File: src/rtl/crc8_receiver.sv
// CRC-8 codeword checker: divides {payload, crc} bit-serially MSB first and reports pass/fail.
// Optional failed-codeword counter on err_cnt when CRC_ERR_CNT_EN is defined.
module crc8_receiver #(
    parameter int unsigned BW     = 40,
    parameter int unsigned CRC_BW = 8,
    parameter logic [7:0]  POLY   = 8'h07
) (
    input  logic                   clk,
    input  logic                   rstn,
    input  logic [BW+CRC_BW-1:0]   in_data,
    input  logic                   in_valid,
    output logic                   in_ready,
    output logic [BW-1:0]          out_data,
    output logic                   out_ok,
    output logic                   out_valid,
`ifdef CRC_ERR_CNT_EN
    output logic [15:0]            err_cnt,
`endif
    input  logic                   out_ready
);

    localparam int unsigned CW    = BW + CRC_BW;
    localparam int unsigned CNT_W = $clog2(CW);
    localparam logic [CNT_W-1:0] LAST = CNT_W'(CW - 1);

    typedef enum logic [1:0] {
        IDLE  = 2'd0,
        CHECK = 2'd1,
        DONE  = 2'd2
    } state_t;

    state_t              state_q, state_d;
    logic [CW-1:0]       sreg_q, sreg_d;
    logic [BW-1:0]       payload_q, payload_d;
    logic [CRC_BW-1:0]   rem_q, rem_d;
    logic [CNT_W-1:0]    cnt_q, cnt_d;
    logic                in_ready_d;
    logic                out_valid_d;
    logic                out_ok_d;
    logic [BW-1:0]       out_data_d;

    // State and datapath registers
    always_ff @(posedge clk or negedge rstn) begin
        if (!rstn) begin
            state_q   <= IDLE;
            sreg_q    <= '0;
            payload_q <= '0;
            rem_q     <= '0;
            cnt_q     <= '0;
            in_ready  <= 1'b0;
            out_valid <= 1'b0;
            out_ok    <= 1'b0;
            out_data  <= '0;
        end else begin
            state_q   <= state_d;
            sreg_q    <= sreg_d;
            payload_q <= payload_d;
            rem_q     <= rem_d;
            cnt_q     <= cnt_d;
            in_ready  <= in_ready_d;
            out_valid <= out_valid_d;
            out_ok    <= out_ok_d;
            out_data  <= out_data_d;
        end
    end

    // Next-state and registered-output logic
    always_comb begin
        state_d     = state_q;
        sreg_d      = sreg_q;
        payload_d   = payload_q;
        rem_d       = rem_q;
        cnt_d       = cnt_q;
        in_ready_d  = in_ready;
        out_valid_d = out_valid;
        out_ok_d    = out_ok;
        out_data_d  = out_data;

        case (state_q)
            IDLE: begin
                in_ready_d = 1'b1;
                if (in_valid && in_ready) begin
                    sreg_d     = in_data;
                    payload_d  = in_data[CW-1:CRC_BW];
                    rem_d      = '0;
                    cnt_d      = '0;
                    in_ready_d = 1'b0;
                    state_d    = CHECK;
                end
            end

            CHECK: begin
                in_ready_d = 1'b0;
                rem_d  = {rem_q[CRC_BW-2:0], sreg_q[CW-1]}
                       ^ (rem_q[CRC_BW-1] ? POLY : CRC_BW'(0));
                sreg_d = {sreg_q[CW-2:0], 1'b0};
                if (cnt_q == LAST) begin
                    state_d = DONE;
                end else begin
                    cnt_d = cnt_q + CNT_W'(1);
                end
            end

            DONE: begin
                in_ready_d = 1'b0;
                // First DONE cycle publishes the result; later cycles hold it until accepted
                if (!out_valid) begin
                    out_valid_d = 1'b1;
                    out_data_d  = payload_q;
                    out_ok_d    = (rem_q == '0);
                end else if (out_ready) begin
                    out_valid_d = 1'b0;
                    in_ready_d  = 1'b1;
                    state_d     = IDLE;
                end
            end

            default: begin
                in_ready_d  = 1'b0;
                out_valid_d = 1'b0;
                state_d     = IDLE;
            end
        endcase
    end

`ifdef CRC_ERR_CNT_EN
    // Saturating count of failed codewords, bumped on the result-publish cycle
    always_ff @(posedge clk or negedge rstn) begin
        if (!rstn) begin
            err_cnt <= '0;
        end else if (state_q == DONE && !out_valid && rem_q != '0 && err_cnt != 16'hFFFF) begin
            err_cnt <= err_cnt + 16'd1;
        end
    end
`endif

endmodule

File: config.mk
export PLATFORM = asap7
export DESIGN_NAME = crc8_receiver
export DESIGN_NICKNAME = d
export VERILOG_FILES = /design/src/rtl/crc8_receiver.sv
export SDC_FILE = /design/constraint.sdc
export NUM_CORES = 1
export LEC_CHECK = 0
export BUFFER_PORTS_ARGS = -buffer_cell BUFx2_ASAP7_75t_R
export CORE_MARGIN = 2.5
export CORE_UTILIZATION = 50
export CORNER = BC
export CTS_CLUSTER_SIZE = 24
export DETAILED_ROUTE_END_ITERATION = 7
export PLACE_DENSITY = 0.73
export SETUP_SLACK_MARGIN = 5.0
export SYNTH_ARGS = -nofsm -noshare
export SYNTH_HDL_FRONTEND = slang
export SYNTH_SLANG_ARGS = --single-unit
export TNS_END_PERCENT = 5
File: constraint.sdc
# times in ps, capacitances in fF
create_clock -name clk -period 570 [get_ports clk]
set_clock_uncertainty 20 [all_clocks]
set_input_delay 142.5 -clock clk [delete_from_list [all_inputs] [get_ports clk]]
set_output_delay 142.5 -clock clk [all_outputs]
set_load 2 [all_outputs]
==> results_dict.tcl, run 1 <==
set metrics [dict create \
    status "complete, but fails checks" \
    violations "slew limit" \
    io_buffer_count 94 \
    drc 0 \
    die_area_um2 358 \
    postCtsSetupBuffers 0 \
    whs_endpoint "sreg_q[22]" \
    netlist_area_um2 96.8 \
    cts_buffers 17 \
    grt_usage_pct 6.11 \
    via_count 6084 \
    htree_num_levels 4 \
    synth_seq_area_share_pct 57.6 \
    clock_path_buffers 2 \
    clkSlewWorstSetupHoldPaths_ps 11 \
    cts_sinks 147 \
    core_area_um2 187 \
    dp_hpwl_um 1270 \
    ys_types 26 \
    crit_chain "INVx1 > NAND2x2 > BUFx6f > NAND2x1 > OA211x2 > AOI21x1" \
    wl_per_cell_um 1.94 \
    critical_path_class "register to register" \
    fin_nets 867 \
    r2r_slack_ps 232 \
    critPathLaunchType "register" \
    slew_violations 59 \
    ys_ff_latch 147 \
    cts_tree "built" \
    ir_drop_uv 4120 \
    drt-pass1-iter-count 4 \
    grt_pass1_wl_um 2880 \
    slowest_stage "NAND2x2" \
    arrival_ps 363 \
    place_area_um2 110 \
    io_pins 95 \
    p_per_area_nw_per_um2 14800 \
    min_path_cells 1 \
    die_w_um 18.9 \
    grt_max_degree 112 \
    r2r-end "sreg_q[19]" \
    synth_cells 594 \
    avgSynthCellArea_um2 0.163 \
    rsz0062_at_grt "no" \
    first_global_vias 5499 \
    final_area_um2 116 \
    worstHoldStart "sreg_q[22]" \
    r2r_start "state_q[0]" \
    min_period_ps 338 \
    critPathRequiredTime_ps 595 \
    clkLatencyLatePin_ps 62 \
    insertedDiodeCount 0 \
    drive_gt1_share_pct 28.3 \
    fmax_mhz 2960 \
    row_count 50 \
    tightestPinTransition_ps 366 \
    cts_root_buf "BUFx4" \
    maxSlewHeadroom_pct -14.2 \
    syn_to_final_growth_pct 19.5 \
    fill_cells 959 \
    grt_overflow 0 \
    routed_via_density 6.56 \
    cp_slowest_stage_delay_ps 91 \
    routed_wl_um 1800 \
    ys_warn_count 1 \
    hold_viol 0 \
    ant_nets 0 \
    setup_viol 0 \
    initialDrtViolationCount 189 \
    start_util_pct 51.9 \
    leakage_nw 52.9 \
    max_cap_viol_count 0 \
    worstRegToRegCells 6 \
    layout_worst_path_cycle_share_pct 59.3 \
    postCtsHoldBufs 0 \
    cts.repair.resized 0 \
    tns_ps 0 \
    critPathMaxFanout 63 \
    endpoint_kind "register" \
    place_congestion 0.532 \
    fp.dieH_um 18.9 \
    min_path_type "register to register" \
]
==> kinds of logic after synthesis <==
kind of cell	share of synthesized area [%]
xor+xnor	0.663
flops	57.6
other cells	0.0452
compound gates	22.4
buf+inv	5.72
simple gates	13.6
==> worst max-delay path by stage <==
stage | start | endpoint | depth (start not counted)
detailed placement | in_valid | sreg_q[31] | 5
global route | state_q[0] | sreg_q[24] | 6
finish | state_q[0] | sreg_q[19] | 6
floorplan | in_valid | payload_q[31] | 5
CTS | state_q[0] | sreg_q[31] | 6
global placement | in_valid | sreg_q[23] | 5
==> per-layer routing <==
metal | wire (µm) | track usage, %
M2 | 706 | 14.0
M3 | 789 | 10.4
M4 | 173 | 2.87
M5 | 128 | 3.07
M6 | 0 | 0
M7 | 0 | 0
==> critical path: cells and delay by family (launching register included) <==
kind / cells / cell delay, ps
buffers and inverters: 2 / 78
AND/OR/NAND/NOR: 2 / 100
flip-flops: 1 / 59
AO/OA/AOI/OAI: 2 / 39
==> cell usage after synthesis (all sizes together) <==
cell type	number	area, µm²
AOI21	48	5.60
OA211	49	5.72
OR4	1	0.102
NAND2	90	7.87
OR3	4	0.350
BUF	42	3.27
AOI211	2	0.350
AO221	1	0.160
AND5	1	0.117
AND4	2	0.204
OAI22	10	1.46
NOR2	42	3.67
TIEHI	1	0.0437
AND2	2	0.175
DFFASRHQN	147	55.7
XNOR2	4	0.642
OR2	2	0.175
AND3	4	0.350
OA21	42	4.29
AO21	46	4.02
INV	52	2.27
AO22	1	0.131
OR5	1	0.117
==> cell usage in the layout, fill, tap and decap left out, types with 3 or more instances in the layout <==
| cell | n |
|---|---|
| OAI22x1 | 10 |
| TIEHIx1 | 147 |
| AO21x1 | 46 |
| BUFx6f | 3 |
| OA211x2 | 49 |
| BUFx10 | 16 |
| INVx1 | 52 |
| NOR2x1 | 42 |
| OA21x2 | 42 |
| XNOR2x2 | 4 |
| INVx3 | 4 |
| BUFx2 | 96 |
| AOI21x1 | 48 |
| DFFASRHQNx1 | 147 |
| OR3x1 | 4 |
| BUFx12 | 4 |
| NAND2x1 | 88 |
==> stage by stage <==
stage               utilization (%)  setup slack (ps)  hold slack, ps  instances  total power [mW]
finish                         62.0               232            18.5        928              1.71
global route                   62.0               227            19.4        928              1.76
CTS                            62.0               247            18.8        928              1.72
global placement               59.1               219            18.1        896              1.31
floorplan                         -               290            17.2        740              1.24
detailed placement             59.1               218            18.6        896              1.33
==> registers in the layout, indices dropped and copies added (netlist names) <==
name,cells
cnt_q,6
rem_q,8
out_valid,1
in_ready,1
payload_q,40
out_data,40
state_q,2
sreg_q,48
out_ok,1
==> area by class of cell <==
| type | count | area, µm² | share of cell area (%) |
|---|---|---|---|
| tie cells | 147 | 6.43 | 5.56 |
| well taps | 100 | 2.92 | 2.52 |
| inverters | 52 | 2.27 | 1.97 |
| clock buffers | 26 | 4.87 | 4.21 |
| clock inverters | 6 | 0.467 | 0.403 |
| repair buffers | 98 | 7.39 | 6.39 |
| multi-input cells | 352 | 35.6 | 30.8 |
| flip-flops and latches | 147 | 55.7 | 48.2 |
==> report_power, final <==
part	switching [mW]	internal (mW)	leakage, nW
clock network	0.150	0.240	4.88
registers	0.133	0.604	16.7
logic	0.277	0.305	31.3
Power figures use the tool's default switching activity.
==> run 2, diff against run 1 <==
--- a/config.mk
+++ b/config.mk
@@ -5,6 +5,7 @@
 export SDC_FILE = /design/constraint.sdc
 export NUM_CORES = 1
 export LEC_CHECK = 0
+export ABC_AREA = 1
 export BUFFER_PORTS_ARGS = -buffer_cell BUFx2_ASAP7_75t_R
 export CORE_MARGIN = 2.5
 export CORE_UTILIZATION = 50
==> constraint.sdc (replaced) <==
# times in ps, capacitances in fF
create_clock -name clk -period 311 [get_ports clk]
set_clock_uncertainty 20 [all_clocks]
set_input_delay 77.75 -clock clk [delete_from_list [all_inputs] [get_ports clk]]
set_output_delay 77.75 -clock clk [all_outputs]
set_load 2 [all_outputs]
==> run 2 against run 1 <==
Against the previous run:
- the run now ends clean
- non-clock buffer count is 13 higher
- utilization shrank 1.5 points
- combinational power rose to 2.5 times the previous value
- largest power group is now combinational cells
- routed wire length decreased by 1.9%
- sequential share of layout area is 2.0 points lower
- clock power grew 87%
- largest cell class unchanged
- final cell count up 8.6%
- synthesized cell count grew 10%
- first-iteration DRC count up 48%
==> results_dict.tcl, run 2 <==
set metrics [dict create \
    postCtsSetupBuffers 0 \
    start_util_pct 50.9 \
    fill_cells 1078 \
    die_w_um 19.2 \
    critPathMaxFanout 3 \
    tns_ps 0 \
    die_area_um2 370 \
    ys_types 30 \
    place_area_um2 115 \
    leakage_nw 53.3 \
    path_buf_inv 2 \
    critPathLaunchType "register" \
    grt_usage_pct 5.89 \
    ys_ff_latch 147 \
    largest-register "sreg_q" \
    routed_via_density 6.22 \
    min_period_ps 246 \
    insertedDiodeCount 0 \
    slew_violations 0 \
    maxSlewHeadroom_pct 48.2 \
    hold_viol 0 \
    clkLatencyLatePin_ps 61 \
    cts_root_buf "BUFx4" \
    clock_path_buffers 2 \
    ys_warn_count 1 \
    postCtsHoldBufs 0 \
    largest_reg_flops 48 \
    core_area_um2 199 \
    ys_dominant_reg_cell "DFFASRHQNx1" \
    place_congestion 0.548 \
    grt_overflow 0 \
    synthTopCellsByArea "DFFASRHQNx1, NOR2x1, AO21x1" \
    r2r-end "out_data[10]" \
    syn_to_final_growth_pct 18.9 \
    netlist_area_um2 101 \
    routed_wl_um 1760 \
    cts_tree "built" \
    synth_common_cells "DFFASRHQNx1, NOR2x1, AO21x1" \
    layout_setup_ws_ps 64.5 \
    slowest_stage "DFFASRHQNx1" \
    critical_path_class "register to primary output" \
    critPathRequiredTime_ps 213 \
    synth_seq_area_share_pct 54.9 \
    cts_sinks 147 \
    drc 0 \
    layout_common_cells "DFFASRHQNx1, TIEHIx1, NOR2x1" \
    crit_family "flip-flops" \
    grt_max_degree 57 \
    endpoint_kind "primary output" \
    avgSynthCellArea_um2 0.155 \
    largestRegisters "sreg_q (48), out_data (40), payload_q (40)" \
    clkSlewWorstSetupHoldPaths_ps 12 \
    dp_slack_ps 64.9 \
    rsz0062_at_grt "no" \
    fp.dieH_um 19.2 \
    tightestPinTransition_ps 166 \
    arrival_ps 149 \
    cts.repair.resized 0 \
    synth_top_area_share_pct 54.9 \
    io_pins 95 \
    grt_pass1_wl_um 2830 \
    htree_num_levels 4 \
    initialDrtViolationCount 280 \
    synth_cells 655 \
    ir_drop_uv 8200 \
    via_count 6266 \
    status "finished clean" \
    min_path_type "input pin to async pin" \
    dp_hpwl_um 1290 \
    synth.most_common_cell "DFFASRHQNx1" \
    cts_buffers 17 \
    setup_viol 0 \
    first_global_vias 5517 \
    fin_nets 943 \
    max_cap_viol_count 0 \
    cp_slowest_stage_delay_ps 52 \
    async_flop_share_pct 100 \
    final_area_um2 121 \
    r2r_slack_ps 74 \
    ant_nets 0 \
    io_buffer_count 94 \
    crit_chain "INVx1 > BUFx2" \
    drive_gt1_share_pct 24.7 \
    row_count 52 \
    r2r_start "state_q[0]" \
    synth_largest_area_cell "DFFASRHQNx1" \
    p_per_area_nw_per_um2 30400 \
    drt-pass1-iter-count 4 \
    wl_per_cell_um 1.75 \
    worstRegToRegCells 6 \
    power_mw 3.67 \
    layout_worst_path_cycle_share_pct 79.3 \
    fmax_mhz 4060 \
]
-- run 2: cell count changes after synthesis, moves of 4 or more --
cell,before,now
AND3x1,4,0
AO21x1,46,119
AO21x2,0,21
AOI21x1,48,2
BUFx2,34,12
BUFx4f,1,7
BUFx6f,1,13
NAND2x1,90,54
NAND2x2,0,4
NOR2x1,42,139
OA211x2,49,0
OAI21x1,0,4
-- run 2: cell families (layout without fill, tap and decap cells) --
group,Yosys count,after routing,share of synthesized area (%)
flops,147,147,54.9
other cells,1,147,0.0431
simple gates,209,209,18.6
buf+inv,97,200,7.18
xor+xnor,3,3,0.474
compound gates,198,198,18.8
-- run 2: worst max path at each step --
stage,start,end,slack (ps),cells after the start
after floorplan,in_valid,payload_q[30],108,7
after global placement,in_valid,payload_q[10],66,6
after detailed placement,in_valid,payload_q[26],65,6
after CTS,out_valid,out_valid,63,2
after global routing,out_valid,out_valid,59,2
final,out_valid,out_valid,65,2
-- run 2: final cells by class --
| type | instances | area, µm² | area share [%] |
|---|---|---|---|
| Multi-Input combinational cell | 410 | 38.5 | 31.9 |
| Timing Repair Buffer | 111 | 8.82 | 7.31 |
| Tie cell | 147 | 6.43 | 5.33 |
| Clock buffer | 27 | 5.04 | 4.18 |
| Tap cell | 104 | 3.03 | 2.51 |
| Clock inverter | 5 | 0.423 | 0.351 |
| Sequential cell | 147 | 55.7 | 46.2 |
| Inverter | 57 | 2.65 | 2.20 |
-- run 2: power breakdown --
part | internal [mW] | switching [mW] | total, mW
combinational | 0.735 | 0.748 | 1.48
sequential | 1.21 | 0.251 | 1.46
clock | 0.453 | 0.277 | 0.730
-- run 2: metrics by stage --
step | hold WS [ps] | cells | util [%]
3_3_place_gp | 19.4 | 976 | 57.7
3_5_place_dp | 19.4 | 976 | 57.7
6_report | 6.59 | 1008 | 60.5
4_1_cts | 5.04 | 1008 | 60.5
2_1_floorplan | 17.7 | 801 | -
5_1_grt | 2.79 | 1008 | 60.5
-- run 2: worst reg2reg max path, stage by stage, from the launching register on --
cell	delay, ps
DFFASRHQNx1	57
INVx1	14
NOR2x1	16
NAND2x2	14
BUFx6f	20
NOR2x1	70
AO21x1	19
-- run 2: per-layer routing --
layer / vias to the layer above / GRT usage [%] / routed length (µm)
M1: 2423 / - / -
M2: 3451 / 14.0 / 712
M3: 319 / 9.96 / 760
M4: 71 / 2.68 / 188
M5: 2 / 2.63 / 102
M6: 0 / 0 / 0
M7: - / 0 / 0
==> run 3, diff against run 2 <==
==> constraint.sdc (replaced) <==
# times in ps, capacitances in fF
create_clock -name clk -period 230 [get_ports clk]
set_clock_uncertainty 20 [all_clocks]
set_input_delay 57.5 -clock clk [delete_from_list [all_inputs] [get_ports clk]]
set_output_delay 57.5 -clock clk [all_outputs]
set_load 2 [all_outputs]
==> run 3 against run 2 <==
Against the previous run:
- first-iteration DRC count decreased by 44%
- total power increased by 37%
- utilization increased by 2.5 points
- die area unchanged
- sequential power increased by 35%
- sequential cell count unchanged
- clock-buffer cell count decreased by 3
- via count increased by 5.4%
==> results_dict.tcl, run 3 (same netlist as run 2, synthesis figures left out) <==
set metrics [dict create \
    status "finished clean" \
    layout_setup_ws_ps 15.7 \
    die_area_um2 370 \
    cts_buffers 17 \
    routed_via_density 6.16 \
    clock_path_buffers 2 \
    htree_num_levels 4 \
    fmax_mhz 4670 \
    layout_common_cells "DFFASRHQNx1, TIEHIx1, BUFx2" \
    tns_ps 0 \
    hold_viol 0 \
    ir_drop_uv 9680 \
    worstHoldStart "in_data[5]" \
    critPathLaunchType "register" \
    place_congestion 0.541 \
    cts_tree "built" \
    max_cap_viol_count 0 \
    core_area_um2 199 \
    routed_wl_um 1900 \
    initialDrtViolationCount 157 \
    cts_sinks 147 \
    row_count 52 \
    first_global_vias 6217 \
    tightestPinTransition_ps 67.3 \
    worstRegToRegCells 6 \
    setup_viol 0 \
    layout_worst_path_cycle_share_pct 93.2 \
    min_path_cells 3 \
    crit_chain "INVx1 > BUFx2" \
    slew_violations 0 \
    whs_endpoint "sreg_q[5]" \
    critPathMaxFanout 3 \
    leakage_nw 57.1 \
    p_per_area_nw_per_um2 39900 \
    syn_to_final_growth_pct 23.9 \
    maxSlewHeadroom_pct 79.0 \
    arrival_ps 137 \
    cts_root_buf "BUFx4" \
    slowest_stage "DFFASRHQNx1" \
    dp_slack_ps 24.0 \
    min_period_ps 214 \
    grt_usage_pct 6.38 \
    grt_max_degree 40 \
    clkLatencyLatePin_ps 62 \
    critical_path_class "register to primary output" \
    endpoint_kind "primary output" \
    r2r_slack_ps 18 \
    largestRegisters "sreg_q (48), out_data (40), payload_q (40)" \
    wl_per_cell_um 1.77 \
    grt_pass1_wl_um 3100 \
    fin_nets 1008 \
    clkSlewWorstSetupHoldPaths_ps 13 \
    r2r_start "state_q[0]" \
    io_pins 95 \
    insertedDiodeCount 0 \
    die_w_um 19.2 \
    cp_slowest_stage_delay_ps 43 \
    drc 0 \
    fp.dieH_um 19.2 \
    rsz0062_at_grt "no" \
    critPathRequiredTime_ps 153 \
    r2r-end "out_data[16]" \
    largest_reg_flops 48 \
    drive_gt1_share_pct 29.6 \
    drt-pass1-iter-count 3 \
    largest-register "sreg_q" \
    grt_overflow 0 \
    start_util_pct 50.9 \
    min_path_type "input pin to register" \
    via_count 6602 \
    io_buffer_count 94 \
    ant_nets 0 \
    power_mw 5.02 \
    dp_hpwl_um 1370 \
]
-- run 3: changes by cell type in the layout (fill, tap and decap cells not counted) --
cell    before  now
BUFx12       4    5
INVx5        3    1
INVx4        0    3
BUFx3       10   17
BUFx6f       8   14
BUFx2       96  146
BUFx8        3    1
-- run 3: worst max path at each step --
| stage | to | startpoint | slack (ps) | depth (start not counted) |
|---|---|---|---|---|
| 6_report | out_valid | out_valid | 16 | 2 |
| 4_1_cts | out_valid | out_valid | 16 | 2 |
| 2_1_floorplan | sreg_q[42] | state_q[1] | 41 | 7 |
| 5_1_grt | out_valid | out_valid | 9 | 2 |
| 3_3_place_gp | payload_q[23] | in_valid | 23 | 7 |
| 3_5_place_dp | sreg_q[35] | in_valid | 24 | 7 |
-- run 3: per-stage QoR --
stage / area [µm²] / hold WS (ps) / cells / util, %
4_1_cts: 125 / 0.695 / 1066 / 62.8
3_3_place_gp: 117 / 19.4 / 988 / 58.4
5_1_grt: 126 / 0.125 / 1071 / 63.0
6_report: 126 / 2.67 / 1071 / 63.0
3_5_place_dp: 117 / 19.1 / 988 / 58.4
2_1_floorplan: 108 / 17.7 / 801 / -
-- run 3: final cells by class --
type,instances,area [µm²]
Clock buffer,24,4.78
Clock inverter,6,0.481
Fill cell,1058,73.7
Inverter,57,2.65
Multi-Input combinational cell,410,38.5
Sequential cell,147,55.7
Tap cell,104,3.03
Tie cell,147,6.43
Timing Repair Buffer,176,14.1
-- run 3: power by group --
part	internal [mW]	leakage (nW)	switching, mW
clock network	0.593	4.89	0.373
logic	1.04	34.8	1.04
registers	1.63	17.4	0.340
-- run 3: routing by layer --
| layer | vias to the layer above | wire, µm | track usage, % |
|---|---|---|---|
| M7 | - | 0 | 0 |
| M6 | 0 | 0 | 0 |
| M5 | 0 | 87 | 2.27 |
| M4 | 72 | 177 | 2.56 |
| M3 | 298 | 875 | 12.1 |
| M2 | 3681 | 757 | 14.5 |
| M1 | 2551 | - | - |
-- run 3: repair_timing --
action | 4_1_cts | 5_1_grt
setup endpoints to repair | 1 | 0
hold buffers | 47 | 5
gates resized for setup | 0 | 0
setup buffers | 1 | 0
endpoints found under the hold margin | 67 | 5
-- run 3: worst max-delay path, delay by kind of cell (launching register included) --
kind	cells	cell delay [ps]
flops	1	43
buf+inv	2	32
